===== src/rtl/mult_pkg.sv =====
// rtl/mult_pkg.sv - shared constants and FSM state type for the sequential multiplier
package mult_pkg;

    localparam int WIDTH  = 32;
    localparam int PROD_W = 64;

    typedef enum logic [1:0] {
        IDLE = 2'd0,
        BUSY = 2'd1,
        DONE = 2'd2
    } state_t;

endpackage


===== src/rtl/cla_64bit.sv =====
// rtl/cla_64bit.sv - 64-bit carry-lookahead adder, 4-bit lookahead groups chained by group carry
module cla_64bit (
    input  logic [63:0] a,
    input  logic [63:0] b,
    input  logic        c_in,
    output logic [63:0] sum,
    output logic        c_out
);

    logic [63:0] g;
    logic [63:0] p;
    logic [63:0] c;
    logic [15:0] gg;
    logic [15:0] gp;
    logic [15:0] gc;
    logic        cg;

    assign g = a & b;
    assign p = a ^ b;

    for (genvar i = 0; i < 16; i++) begin : grp
        assign gg[i] = g[4*i+3] | (p[4*i+3] & g[4*i+2]) | (p[4*i+3] & p[4*i+2] & g[4*i+1])
                     | (p[4*i+3] & p[4*i+2] & p[4*i+1] & g[4*i]);
        assign gp[i] = p[4*i+3] & p[4*i+2] & p[4*i+1] & p[4*i];

        assign c[4*i]   = gc[i];
        assign c[4*i+1] = g[4*i] | (p[4*i] & gc[i]);
        assign c[4*i+2] = g[4*i+1] | (p[4*i+1] & g[4*i]) | (p[4*i+1] & p[4*i] & gc[i]);
        assign c[4*i+3] = g[4*i+2] | (p[4*i+2] & g[4*i+1]) | (p[4*i+2] & p[4*i+1] & g[4*i])
                        | (p[4*i+2] & p[4*i+1] & p[4*i] & gc[i]);
    end

    // group carries are resolved in a variable so the per-bit carry vector has no self-loop
    always_comb begin
        gc = '0;
        cg = c_in;
        for (int i = 0; i < 16; i++) begin
            gc[i] = cg;
            cg    = gg[i] | (gp[i] & cg);
        end
    end

    assign c_out = cg;
    assign sum   = p ^ c;

endmodule


===== src/rtl/mult_seq_64.sv =====
// rtl/mult_seq_64.sv - shift-and-add 32x32->64 multiplier, fixed WIDTH+1 cycle latency
// Signed (mult) support is built only when MULT_SIGNED_EN is defined.
module mult_seq_64 #(
    parameter int WIDTH = mult_pkg::WIDTH
) (
    input  logic             clk,
    input  logic             rst_n,
    input  logic             start,
    input  logic             signed_op,
    input  logic [WIDTH-1:0] a,
    input  logic [WIDTH-1:0] b,
    output logic             busy,
    output logic             done,
    output logic [WIDTH-1:0] hi,
    output logic [WIDTH-1:0] lo
);

    import mult_pkg::*;

    localparam int           PW   = PROD_W;
    localparam logic [5:0]   LAST = 6'(WIDTH - 1);

    state_t           state;
    logic [PW-1:0]    mcand;
    logic [PW-1:0]    prod;
    logic [PW-1:0]    sum;
    logic [PW-1:0]    step;
    logic [PW-1:0]    final_prod;
    logic [WIDTH-1:0] mplier;
    logic [WIDTH-1:0] mag_a;
    logic [WIDTH-1:0] mag_b;
    logic [5:0]       count;
    logic             carry_unused;

    cla_64bit u_add (
        .a     (prod),
        .b     (mcand),
        .c_in  (1'b0),
        .sum   (sum),
        .c_out (carry_unused)
    );

    assign step = mplier[0] ? sum : prod;
    assign busy = (state == BUSY);

`ifdef MULT_SIGNED_EN
    logic neg;

    assign mag_a      = (signed_op && a[WIDTH-1]) ? -a : a;
    assign mag_b      = (signed_op && b[WIDTH-1]) ? -b : b;
    assign final_prod = neg ? -step : step;

    always_ff @(posedge clk or negedge rst_n) begin
        if (!rst_n) begin
            neg <= 1'b0;
        end else if (state == IDLE && start) begin
            neg <= signed_op & (a[WIDTH-1] ^ b[WIDTH-1]);
        end
    end
`else
    logic signed_unused;

    assign signed_unused = signed_op;
    assign mag_a         = a;
    assign mag_b         = b;
    assign final_prod    = step;
`endif

    always_ff @(posedge clk or negedge rst_n) begin
        if (!rst_n) begin
            state  <= IDLE;
            mcand  <= '0;
            mplier <= '0;
            prod   <= '0;
            count  <= '0;
            done   <= 1'b0;
            hi     <= '0;
            lo     <= '0;
        end else begin
            done <= 1'b0;
            case (state)
                IDLE: begin
                    if (start) begin
                        mcand  <= {{(PW-WIDTH){1'b0}}, mag_a};
                        mplier <= mag_b;
                        prod   <= '0;
                        count  <= '0;
                        state  <= BUSY;
                    end
                end
                BUSY: begin
                    // the last iteration folds in the sign fix so DONE sees the final value
                    prod   <= (count == LAST) ? final_prod : step;
                    mcand  <= mcand << 1;
                    mplier <= mplier >> 1;
                    count  <= count + 6'd1;
                    if (count == LAST) begin
                        state <= DONE;
                    end
                end
                DONE: begin
                    hi    <= prod[PW-1:WIDTH];
                    lo    <= prod[WIDTH-1:0];
                    done  <= 1'b1;
                    state <= IDLE;
                end
                default: state <= IDLE;
            endcase
        end
    end

endmodule


===== config.mk =====
export PLATFORM = asap7
export DESIGN_NAME = mult_seq_64
export DESIGN_NICKNAME = d
export VERILOG_FILES = /design/src/rtl/mult_pkg.sv /design/src/rtl/cla_64bit.sv /design/src/rtl/mult_seq_64.sv
export SDC_FILE = /design/constraint.sdc
export NUM_CORES = 1
export LEC_CHECK = 0
export BUFFER_PORTS_ARGS = -buffer_cell BUFx2_ASAP7_75t_R
export CORE_UTILIZATION = 51
export CORNER = WC
export DETAILED_ROUTE_END_ITERATION = 16
export PLACE_DENSITY = 0.69
export SLEW_MARGIN = 20
export SYNTH_ARGS = -nofsm -noshare
export SYNTH_HDL_FRONTEND = slang
export SYNTH_SLANG_ARGS = --single-unit

===== constraint.sdc =====
# times in ps, capacitances in fF
create_clock -name clk -period 1070 [get_ports clk]
set_clock_uncertainty 10 [all_clocks]
set_input_delay 214 -clock clk [delete_from_list [all_inputs] [get_ports clk]]
set_output_delay 214 -clock clk [all_outputs]
set_load 10 [all_outputs]

Word-level counts from Yosys, hierarchy flattened:

Cells that the tools add are included.

* flip-flop bits (word level): 233
* bits in latches: 0
* RAM bits: 0
* bits in read-only memories: 0
* bits of input ports: 68
* output and inout bits: 66
* word-level logic and storage cells: 430
* memories kept: 0

* add/sub/neg operators: 1
* $mul: 0
* divide/modulo/power cells: 0
* magnitude comparators: 0
* eq/ne operators: 6
* shifts and indexed selects: 0
* mux-type cells: 13
* bitwise logic cells: 397
* reduce and logical (&&, ||, !) cells: 5

Operators by type and width (number)
* 64-bit case mux with 2 select lines: 2
* 1-bit bitwise AND: 242
* 64-bit 2-to-1 mux: 3
* 1-bit bitwise OR: 152
* 64-bit bitwise XOR: 2
* 32-bit case mux with 2 select lines: 1
* 63-bit bitwise AND: 1
* 32-bit 2-to-1 mux: 1
* 6-bit case mux with 2 select lines: 1
* 6-bit by 1-bit adder with 6-bit output (second input constant): 1
* 6-bit by 5-bit == test with 1-bit output (second input constant): 1
* 6-bit 2-to-1 mux: 1
* 2-bit 2-to-1 mux: 2
* 2-bit by 1-bit inequality test with 1-bit output (second input constant): 2
* 2-bit case mux with 2 select lines: 1
* 2-bit AND reduction: 2
* 3-bit AND reduction: 1
* 2-bit by 1-bit == test with 1-bit output (second input constant): 1
* 2-bit == test (second input constant): 1
* 2-bit logical NOT: 1
* 2-bit inequality test (second input constant): 1
* 2-bit nonzero test: 1
* 1-bit 2-to-1 mux: 1

Depth between registers and ports, before layout:

Gate-level depths: netlist of the first run.

* depth in word-level cells: 38
* gate-level depth with buffers: 19
* gate-level depth less buffers: 18

Modules after synthesis:

A second synthesis of the first run with hierarchy kept.

* cells, all modules: 1481
* area, all modules: 204.033 um^2

Modules (own cells, without submodules)
* mult_seq_64: instances 1, cells an instance 1127, area each 162.538 um^2, seq. area each 88.326 um^2
* cla_64bit: instances 1, cells an instance 354, area each 41.495 um^2, seq. area each 0.000 um^2

Worst setup path before layout of the first run:

No wires, ideal clock.

* path type: register to register
* from: reg mcand[28]
* to: reg prod[54]
* library setup time: 34.6 ps
* arrival time: 778.3 ps
* data required time: 1025.4 ps
* path slack: 247.1 ps
* stages on the path, launching flop included: 19
* path buffers: 0
* period minus slack after synthesis: 822.9 ps
* cells stage by stage: DFFASRHQNx1 OR2x2 MAJx2 MAJx2 MAJx2 OA21x2 MAJx2 OA21x2 AO21x1 AND2x2 OAI21x1 INVx1 OR3x1 NAND2x1 FAx1 FAx1 XOR2x2 AO21x1 OA21x2

* cells in the longest elaborated chain, start to end: 19
* elaborated cells between the ends (all ways): 22
* those cells by class: mux (2); bitwise (20)

RTL lines
* from (decl): line mult_seq_64.sv:24 `logic [PW-1:0] mcand;`
* from (signal assigned): line mult_seq_64.sv:84 `mcand <= {{(PW-WIDTH){1'b0}}, mag_a};`
* from (signal assigned): line mult_seq_64.sv:94 `mcand <= mcand << 1;`
* 63-bit bitwise AND / 64-bit bitwise XOR (equally long branches): line cla_64bit.sv:18, cla_64bit.sv:19
* 1-bit bitwise AND (on tied branches): line cla_64bit.sv:23, cla_64bit.sv:24
* 1-bit bitwise OR / 1-bit bitwise AND (equally long branches): line cla_64bit.sv:23, cla_64bit.sv:39
* 1-bit bitwise OR *: line cla_64bit.sv:39 `cg = gg[i] | (gp[i] & cg);`
* 1-bit bitwise AND *: line cla_64bit.sv:39
* 1-bit bitwise OR *: line cla_64bit.sv:39
* 1-bit bitwise AND *: line cla_64bit.sv:39
* 1-bit bitwise OR *: line cla_64bit.sv:39
* [3 not listed]
* 1-bit bitwise OR *: line cla_64bit.sv:39
* 1-bit bitwise AND *: line cla_64bit.sv:39
* 1-bit bitwise OR *: line cla_64bit.sv:39
* 1-bit bitwise AND *: line cla_64bit.sv:28 `assign c[4*i+2] = g[4*i+1] | (p[4*i+1] & g[4*i]) | (p[4*i+1] & p[4*i] & gc[i]);`
* 1-bit bitwise OR *: line cla_64bit.sv:28
* 64-bit bitwise XOR *: line cla_64bit.sv:44 `assign sum = p ^ c;`
* 64-bit 2-to-1 mux *: line mult_seq_64.sv:43 `assign step = mplier[0] ? sum : prod;`
* 64-bit case mux with 2 select lines *: line mult_seq_64.sv:81 `case (state)`
* to (signal assigned): line mult_seq_64.sv:93 `prod <= (count == LAST) ? final_prod : step;`
* to (decl): line mult_seq_64.sv:25 `logic [PW-1:0] prod;`

Mark *: on every way between the ends. The rest lies on a longest branch, timed or not. The select of a mux whose other input is x is not followed.
A chain may end at the register's enable or synchronous reset.

Final worst setup path of the first run:

* from: reg mcand[2]
* to: reg prod[54]

* cells in the longest elaborated chain, start to end: 34
* elaborated cells between the ends (all ways): 39
* those cells by class: mux (2); bitwise (37)

RTL lines
* 63-bit bitwise AND / 64-bit bitwise XOR (equally long branches): line cla_64bit.sv:18, cla_64bit.sv:19
* 1-bit bitwise AND (on tied branches): line cla_64bit.sv:22, cla_64bit.sv:23
* 1-bit bitwise OR (tied with other cells): line cla_64bit.sv:22 `assign gg[i] = g[4*i+3] | (p[4*i+3] & g[4*i+2]) | (p[4*i+3] & p[4*i+2] & g[4*i+1])`
* 1-bit bitwise OR / 1-bit bitwise AND (equally long branches): line cla_64bit.sv:22, cla_64bit.sv:23
* 1-bit bitwise OR *: line cla_64bit.sv:23 `| (p[4*i+3] & p[4*i+2] & p[4*i+1] & g[4*i]);`
* 1-bit bitwise AND *: line cla_64bit.sv:39
* 1-bit bitwise OR *: line cla_64bit.sv:39
* 1-bit bitwise AND *: line cla_64bit.sv:39
* [18 not listed]
* 1-bit bitwise OR *: line cla_64bit.sv:39
* 1-bit bitwise AND *: line cla_64bit.sv:39
* 1-bit bitwise OR *: line cla_64bit.sv:39
* 1-bit bitwise AND *: line cla_64bit.sv:28
* 1-bit bitwise OR *: line cla_64bit.sv:28
* 64-bit bitwise XOR *: line cla_64bit.sv:44
* 64-bit 2-to-1 mux *: line mult_seq_64.sv:43
* 64-bit case mux with 2 select lines *: line mult_seq_64.sv:81

Marked as above.

==> flow_summary.ini, run 1 <==
[run_status]
status = complete, no violations

[timing]
final.setup.tns_ps = 0
fin_crit_ps = 883
fin_crit_sh_pct = 82.5
maxSlewViolCount = 0
fin_ws_ps = 187
max_freq_mhz = 1130
max-slew-margin-rel_pct = 14.7
hold_viol = 0
worstMarginPinSlew_ps = 273
rsz0062_at_grt = no
whs_ps = 73.3
setup_viol = 0

[clock_tree]
clk_latency_ps = 149
cts-root-buf = BUFx4
postCtsSetupBuffers = 0
cts-buffers-inserted = 29
cts_tree = built
cts_htree_levels = 1
clk_path_buf_depth = 3
cts.sinks = 233
clk_pin_slew_ps = 23
cts_resized = 0
ctsHoldBuffers = 0

[worst_setup_path]
endpoint_kind = register
critPathArrivalTime_ps = 990
crit_type = reg -> reg
setup.worst_path.start_class = register
regToRegEndpoint = prod[54]
critPathMaxFanout = 5
crit_required_ps = 1177
reg2reg_depth = 18
r2r_slack_ps = 187
r2r-start = mcand[2]

[power_and_ir_drop]
p_switching_uw = 635
power.share.clock_pct = 12.6
leakagePower_nw = 2100
p_int_uw = 864
p_sw_share_pct = 42.3
ir_drop_mv = 2.65
combPwrFrac_pct = 57.2
p_seq_share_pct = 30.2
power_mw = 1.50
power_density_nw_per_um2 = 6720

[floorplanning]
core_sq_um = 379
die_area_sq_um = 463
die_w_um = 21.5
rows = 72
dieHeight_um = 21.5
io_pins = 134
initial_core_util_pct = 51.3

[grt]
grt_max_degree = 91
grt_pass1_vias = 12100
grtUsageTotal_pct = 9.83
grt_pass1_wl_mm = 6.02
overflow = 0

[min_path]
min_from = mplier[4]
hold_end = mplier[4]
holdPathStages = 1
min_path_type = reg -> reg

[routing]
first_pass_iters = 4
drt_wl_total_mm = 3.73
viasPerCell = 7.25
via_count = 12900
drc_errors = 0
drtIter0Drc = 283
ant_nets = 0
wl_per_cell_um = 2.09

[synth]
synth_seq_cells = 233
synth_cell_types = 33
synthArstFlopShare_pct = 100
synthesis.area_sq_um = 194
syn_area_per_cell_sq_um = 0.150
synth_ff_type = DFFASRHQNx1
yosysSeqAreaShare_pct = 45.4
syn_inst = 1295
synth_warnings = 1

[final_layout]
final_cell_mix = DFFASRHQNx1 (233), TIEHIx1 (233), INVx1 (156)
post_layout_nonfiller_instances = 1784
final_util_pct = 58.9
nets = 1724
fin_area_sq_um = 223
n_antenna_cell = 0
syn2layout_area_growth_pct = 14.8
drive_gt1_share_pct = 31.8

[place]
port_buffers = 132
placed_cells = 1724
dp_slack_ps = 188
place_area_sq_um = 213
gp_congestion = 0.573
hpwl_mm = 2.52

[flow_run]
drv_cap = 0
[how the worst max path moves through the flow]
| stage | from | endpoint | depth (start not counted) |
|---|---|---|---|
| after floorplan | mcand[28] | prod[54] | 18 |
| after global placement | mcand[11] | prod[58] | 17 |
| after detailed placement | mcand[11] | prod[58] | 17 |
| after CTS | mcand[11] | prod[58] | 17 |
| after global routing | mcand[11] | prod[39] | 18 |
| final | mcand[2] | prod[54] | 18 |
[sequential cells by signal (all words and copies together), names as in the netlist]
signal,count
count,6
done,1
hi,32
lo,32
mcand,64
mplier,32
prod,64
state,2
[power groups by stage]
stage | Combinational, mW | Clock [mW] | Sequential (mW)
after detailed placement | 0.848 | 0 | 0.457
after global placement | 0.836 | 0 | 0.454
final | 0.858 | 0.189 | 0.453
after floorplan | 0.788 | 0 | 0.424
after global routing | 0.898 | 0.199 | 0.462
after CTS | 0.850 | 0.192 | 0.453
[worst max-delay path: stages, from the launching register on]
cell and delay (ps):
DFFASRHQNx1 132, AO22x1 65, OAI22x1 26, MAJx2 53, AND4x1 61, OA21x2 45, OAI21x1 22, AO21x1 40
AO21x1 41, AND2x2 40, OAI21x1 28, INVx1 22, OR3x1 47, NAND2x1 26, FAx1 36, FAx1 44
XOR2x2 53, OAI21x1 18, OA21x2 38
[cells in the mapped netlist (10+ instances only)]
master         n  area share, %
DFFASRHQNx1  233             45
INVx1        158            3.6
NAND2x1       99            4.5
OA21x2        97            5.1
BUFx2         94            3.5
OR3x1         76            3.4
AOI21x1       63            3.8
OA211x2       63            3.8
AO21x1        54            2.4
OAI21x1       54            3.2
XOR2x2        48            4.0
MAJx2         39            2.6
AND3x1        37            1.7
FAx1          37            3.9
OAI22x1       37            2.8
XNOR2x2       24            2.0
OR2x2         18           0.81
NOR2x1        14           0.63
AND2x2        13           0.58
AND4x1        10           0.52
[per-layer routing]
metal | vias to the layer above | GRT usage, % | wire, um
M5 | 0 | 1.89 | 97
M3 | 719 | 21.1 | 1920
M6 | 0 | 0 | 0
M2 | 7439 | 22.4 | 1340
M4 | 108 | 2.57 | 367
M7 | - | 0 | 0
M1 | 4669 | - | -
[layout make-up]
cell class,instances,area (sq um)
well taps,144,4.20
fillers,2012,156
clock buffers,50,8.33
clock inverters,2,0.146
flip-flops and latches,233,88.3
inverters,158,6.94
multi-input cells,805,91.9
repair buffers,159,13.3
tie cells,233,10.2
[cells by family after synthesis]
family                     Yosys count  share of synthesized area [%]
AOI/OAI and AO/OA                  382                           22.2
xor gates and xnor gates            74                           6.12
adders and majority gates           76                           6.52
buffers and inverters              256                           7.29
DFF                                233                           45.4
other                                1                         0.0225
and+or+nand+nor                    273                           12.5
(Power assumes the default switching activity.)
==> inputs of run 2 (changes only) <==
- clock period: 1070 -> 850 ps (I/O delays scaled with it)
==> run 2 against run 1 <==
  * Count of clock-buffer cells in the layout fell by 3
  * Final area rose by 1.4%
  * Via count rose by 1.9%
  * First-iteration DRC count fell by 4.9%
  * Largest cell class unchanged
  * Critical path depth did not move
  * Core utilization rose by 0.82 points
  * Die area did not move
  * Final cell count rose by 3.5%
  * Register-to-register slack got worse by 160 ps
  * Non-clock buffer count rose by 65
  * Wire length fell by 0.11%
  * Worst hold slack got worse by 51 ps
==> flow_summary.ini, run 2 (synthesized netlist as in run 1, its figures left out) <==
[run_status]
status = complete, no violations

[final_layout]
n_antenna_cell = 0
drive_gt1_share_pct = 34.6
syn2layout_area_growth_pct = 16.4
final_util_pct = 59.7
reg_top3 = mcand x64, prod x64
fin_area_sq_um = 226
final_cell_mix = DFFASRHQNx1 (233), TIEHIx1 (233), BUFx2 (212)
post_layout_nonfiller_instances = 1847
nets = 1789

[routing]
first_pass_iters = 4
drc_errors = 0
m2_length_mm = 1.36
wl_m4_um = 360
wl_per_cell_um = 2.01
drtIter0Drc = 269
ant_nets = 0
drt_wl_total_mm = 3.72
via_count = 13200
viasPerCell = 7.13
wl_m3_mm = 1.89

[place]
placed_cells = 1786
port_buffers = 132
gp_congestion = 0.556
hpwl_mm = 2.59
place_area_sq_um = 218
dp_slack_ps = -1.72

[clock_tree]
cts_htree_levels = 1
cts-root-buf = BUFx4
clk_pin_slew_ps = 23
cts-buffers-inserted = 29
cts.sinks = 233
cts_tree = built
clk_path_buf_depth = 3
clk_latency_ps = 149

[timing]
setup_viol = 0
maxSlewViolCount = 0
fin_ws_ps = 26.9
max_freq_mhz = 1210
whs_ps = 22.1
hold_viol = 0
fin_crit_ps = 823
max-slew-margin-rel_pct = 27.4
fin_crit_sh_pct = 96.8
worstMarginPinSlew_ps = 232
final.setup.tns_ps = 0

[power_and_ir_drop]
power_density_nw_per_um2 = 8350
power_mw = 1.89
leakagePower_nw = 2120
ir_drop_mv = 2.98

[grt]
grt_pass1_vias = 12300
busiest_layer = M2
grt_max_degree = 91
grt_util_m2_pct = 22.9
grtUsageTotal_pct = 9.83
grt_pass1_wl_mm = 6.03
use_m3_pct = 20.7
use_m4_pct = 2.45
overflow = 0

[worst_setup_path]
cpPeakStageDelay_ps = 111
critPathArrivalTime_ps = 929
crit_required_ps = 956
cp_slowest_cell = DFFASRHQNx1
crit_start = mcand[6]
crit_chain = NAND2x1 -> AND3x1 -> AND3x1 -> AND4x2 -> OA21x2 -> OAI21x1 -> AO21x1 -> AO21x1 -> AND2x2 -> OAI21x1 -> INVx1 -> OR3x1 -> NAND2x1 -> FAx1 -> FAx1 -> XOR2x2 -> OAI21x1 -> OA21x2
setup.worst_path.start_class = register
critPathMaxFanout = 4
crit_type = reg -> reg
r2r-start = mcand[6]
crit_family = simple AND/OR/NAND/NOR gates
endpoint_kind = register
cpMostUsedCell = OAI21x1
crit_buf_inv = 1

[floorplanning]
rows = 72
io_pins = 134
die_w_um = 21.5
initial_core_util_pct = 51.3
core_sq_um = 379
die_area_sq_um = 463
dieHeight_um = 21.5

[min_path]
min_path_type = in -> async

[flow_run]
drv_cap = 0
-- run 2: power by group --
group,internal [mW],switching [mW],leakage [nW]
clock network,0.122,0.0884,132
registers,0.420,0.116,506
logic,0.543,0.599,1480
-- run 2: layout make-up --
class                           count  area (sq um)
Tie cell                          233          10.2
Clock inverter                      3         0.219
Multi-Input combinational cell    805          92.0
Clock buffer                       47          7.04
Inverter                          158          6.97
Tap cell                          144          4.20
Fill cell                        2047           153
Timing Repair Buffer              224          17.4
Sequential cell                   233          88.3
-- run 2: layer usage --
metal | share of wire (%) | up-vias
M7 | 0 | -
M6 | 0 | 0
M5 | 2.8 | 0
M4 | 9.7 | 112
M3 | 51 | 676
M2 | 37 | 7586
M1 | - | 4801
-- run 2: timing repair --
action | CTS | global route
hold endpoints to repair | 0 | 0
gates resized for setup | 1 | 9
hold buffers | 0 | 0
setup buffers | 1 | 8
pin swaps | 0 | 19
endpoints found under the setup margin | 2 | 5
-- run 2: worst paths after layout --
kind                               to  slack, ps  depth (start not counted)
setup reg to reg             prod[54]         27                         18
hold reg to reg             mplier[5]         72                          1
setup / recovery             prod[54]         27                         18
hold / removal              mplier[5]         22                          1
min in group clk           mplier[31]         41                          2
max in group asynchronous    prod[56]        613                          2
==> inputs of run 3 (changes only) <==
- SYNTH_HIERARCHICAL: unset -> 1
- SYNTH_MINIMUM_KEEP_SIZE: unset -> 0
==> run 3 against run 2 <==
  * The run now ends with setup timing unresolved
  * Clock power increased by 8%
  * Area after synthesis rose by 4.9%
  * Synthesized cell count grew 14%
  * Wire length grew 2.9%
  * Worst hold slack improved by 3.1 ps
  * Critical endpoint is now prod[58]
  * Highest routed layer unchanged
==> flow_summary.ini, run 3 <==
[run_status]
status = complete, but fails checks
violations = setup timing

[timing]
hold_viol = 0
final.setup.tns_ps = -1.69
max_freq_mhz = 1170
whs_ps = 25.2
fin_crit_sh_pct = 100
maxSlewViolCount = 0
fin_ws_ps = -1.69
max-slew-margin-rel_pct = 26.5
fin_crit_ps = 852
rsz0062_at_grt = yes
worstMarginPinSlew_ps = 235
setup_viol = 1

[power_and_ir_drop]
p_sw_share_pct = 39.2
p_seq_share_pct = 24.5
p_int_mw = 1.12
ir_drop_mv = 2.29
p_switching_uw = 724
combPwrFrac_pct = 63.2
leakagePower_nw = 2210
power_density_nw_per_um2 = 8010
power.share.clock_pct = 12.3

[floorplanning]
io_pins = 134
initial_core_util_pct = 51.9
die_w_um = 22.0
die_area_sq_um = 484
dieHeight_um = 22.0
core_sq_um = 393
rows = 73

[clock_tree]
cts.sinks = 233
clk_pin_slew_ps = 23
cts_tree = built
clk_path_buf_depth = 3
clk_latency_ps = 151
cts-root-buf = BUFx4
cts_htree_levels = 1
cts-buffers-inserted = 30

[final_layout]
fin_area_sq_um = 231
final_cell_mix = INVx1 (329), DFFASRHQNx1 (233), TIEHIx1 (233)
nets = 1937
reg_top3 = mcand x64, prod x64
syn2layout_area_growth_pct = 13.3
final_common_cell = INVx1
drive_gt1_share_pct = 33.3
n_antenna_cell = 0

[worst_setup_path]
crit_required_ps = 980
setup.worst_path.start_class = register
reg2reg_depth = 19
endpoint_kind = register
crit_type = reg -> reg
r2r_slack_ps = -2
critPathMaxFanout = 2
critPathArrivalTime_ps = 981

[synth]
syn_area_per_cell_sq_um = 0.138
synthesis.area_sq_um = 204
syn_inst = 1480
synth_warnings = 33

[routing]
drc_errors = 0
via_count = 13800
viasPerCell = 6.89
first_pass_iters = 4
drt_wl_total_mm = 3.83
wl_per_cell_um = 1.92
ant_nets = 0
drtIter0Drc = 372

[place]
hpwl_mm = 2.60
gp_congestion = 0.554
place_area_sq_um = 222
port_buffers = 132
dp_slack_ps = -13.8

[grt]
grt_pass1_wl_mm = 6.22
grt_pass1_vias = 12900
grt_max_degree = 85
grtUsageTotal_pct = 9.59
overflow = 0

[flow_run]
drv_cap = 0

[min_path]
min_path_type = in -> async
run 3: cell types whose count changed in the layout (fill, tap and decap cells not counted), sizes merged, moves of 7 or more:
cell / before / now
AO32: 3 / 35
OAI22: 37 / 0
NAND2: 99 / 16
AND2: 13 / 25
OR2: 18 / 6
AO21: 54 / 89
OAI21: 54 / 7
AND3: 37 / 89
INV: 161 / 338
AND4: 10 / 3
OA21: 97 / 70
NOR2: 14 / 4
OR3: 76 / 135
XOR2: 50 / 59
run 3: metrics by stage:
| step | utilization [%] | total power, mW | instances |
|---|---|---|---|
| after global placement | 56.5 | 1.60 | 1935 |
| final | 58.8 | 1.85 | 2000 |
| after detailed placement | 56.5 | 1.62 | 1935 |
| after CTS | 58.6 | 1.85 | 1993 |
| after floorplan | - | 1.54 | 1712 |
| after global routing | 58.8 | 1.92 | 2000 |
run 3: power by group through the flow:
stage          clock, mW  sequential (mW)  combinational (mW)
3_3_place_gp           0            0.456                1.15
2_1_floorplan          0            0.454                1.08
5_1_grt            0.238            0.459                1.22
3_5_place_dp           0            0.458                1.16
6_report           0.227            0.453                1.17
4_1_cts            0.229            0.453                1.17
run 3: timing repair:
action / in CTS / in global routing
setup endpoints to repair: 4 / 7
resized for setup: 5 / 1
hold buffers: 0 / 0
setup buffers: 5 / 5
pin swaps: 14 / 15
cloned: 0 / 0
run 3: path summary, 6_finish.rpt:
kind,start,end
max,mcand[11],prod[58]
min,rst_n,hi[24]
max reg2reg,mcand[11],prod[58]
min reg2reg,mplier[6],mplier[6]
max in group asynchronous,rst_n,prod[8]
min in group clk,b[31],mplier[31]
run 3: worst max-delay path: stages, from the launching register on:
cell	delay (ps)
DFFASRHQNx1	102
INVx2	25
XOR2x1	40
AND3x1	45
AND3x1	42
NOR2x1	22
OA21x2	43
AO21x1	41
AO21x1	35
AO21x2	39
AO21x2	40
AO21x2	44
NAND2x1	23
AO21x1	37
MAJx2	40
FAx1	34
FAx1	48
XNOR2x2	65
AND3x1	24
AO21x2	39
run 3: layout make-up:
cell class | count | area, sq um
Inverter | 337 | 14.9
Fill cell | 2188 | 162
Timing Repair Buffer | 213 | 16.3
Tie cell | 234 | 10.2
Sequential cell | 233 | 88.3
Clock inverter | 1 | 0.0729
Tap cell | 146 | 4.26
Clock buffer | 52 | 7.96
Multi-Input combinational cell | 784 | 88.9
run 3: layer usage:
metal	part of all wire (%)	routed length [um]	vias to the layer above	global-route usage [%]
M1	-	-	5142	-
M7	0	0	-	0
M3	51	1940	723	20.2
M4	9.7	372	104	2.47
M6	0	0	0	0
M5	2.1	80	0	1.70
M2	37	1430	7812	22.5
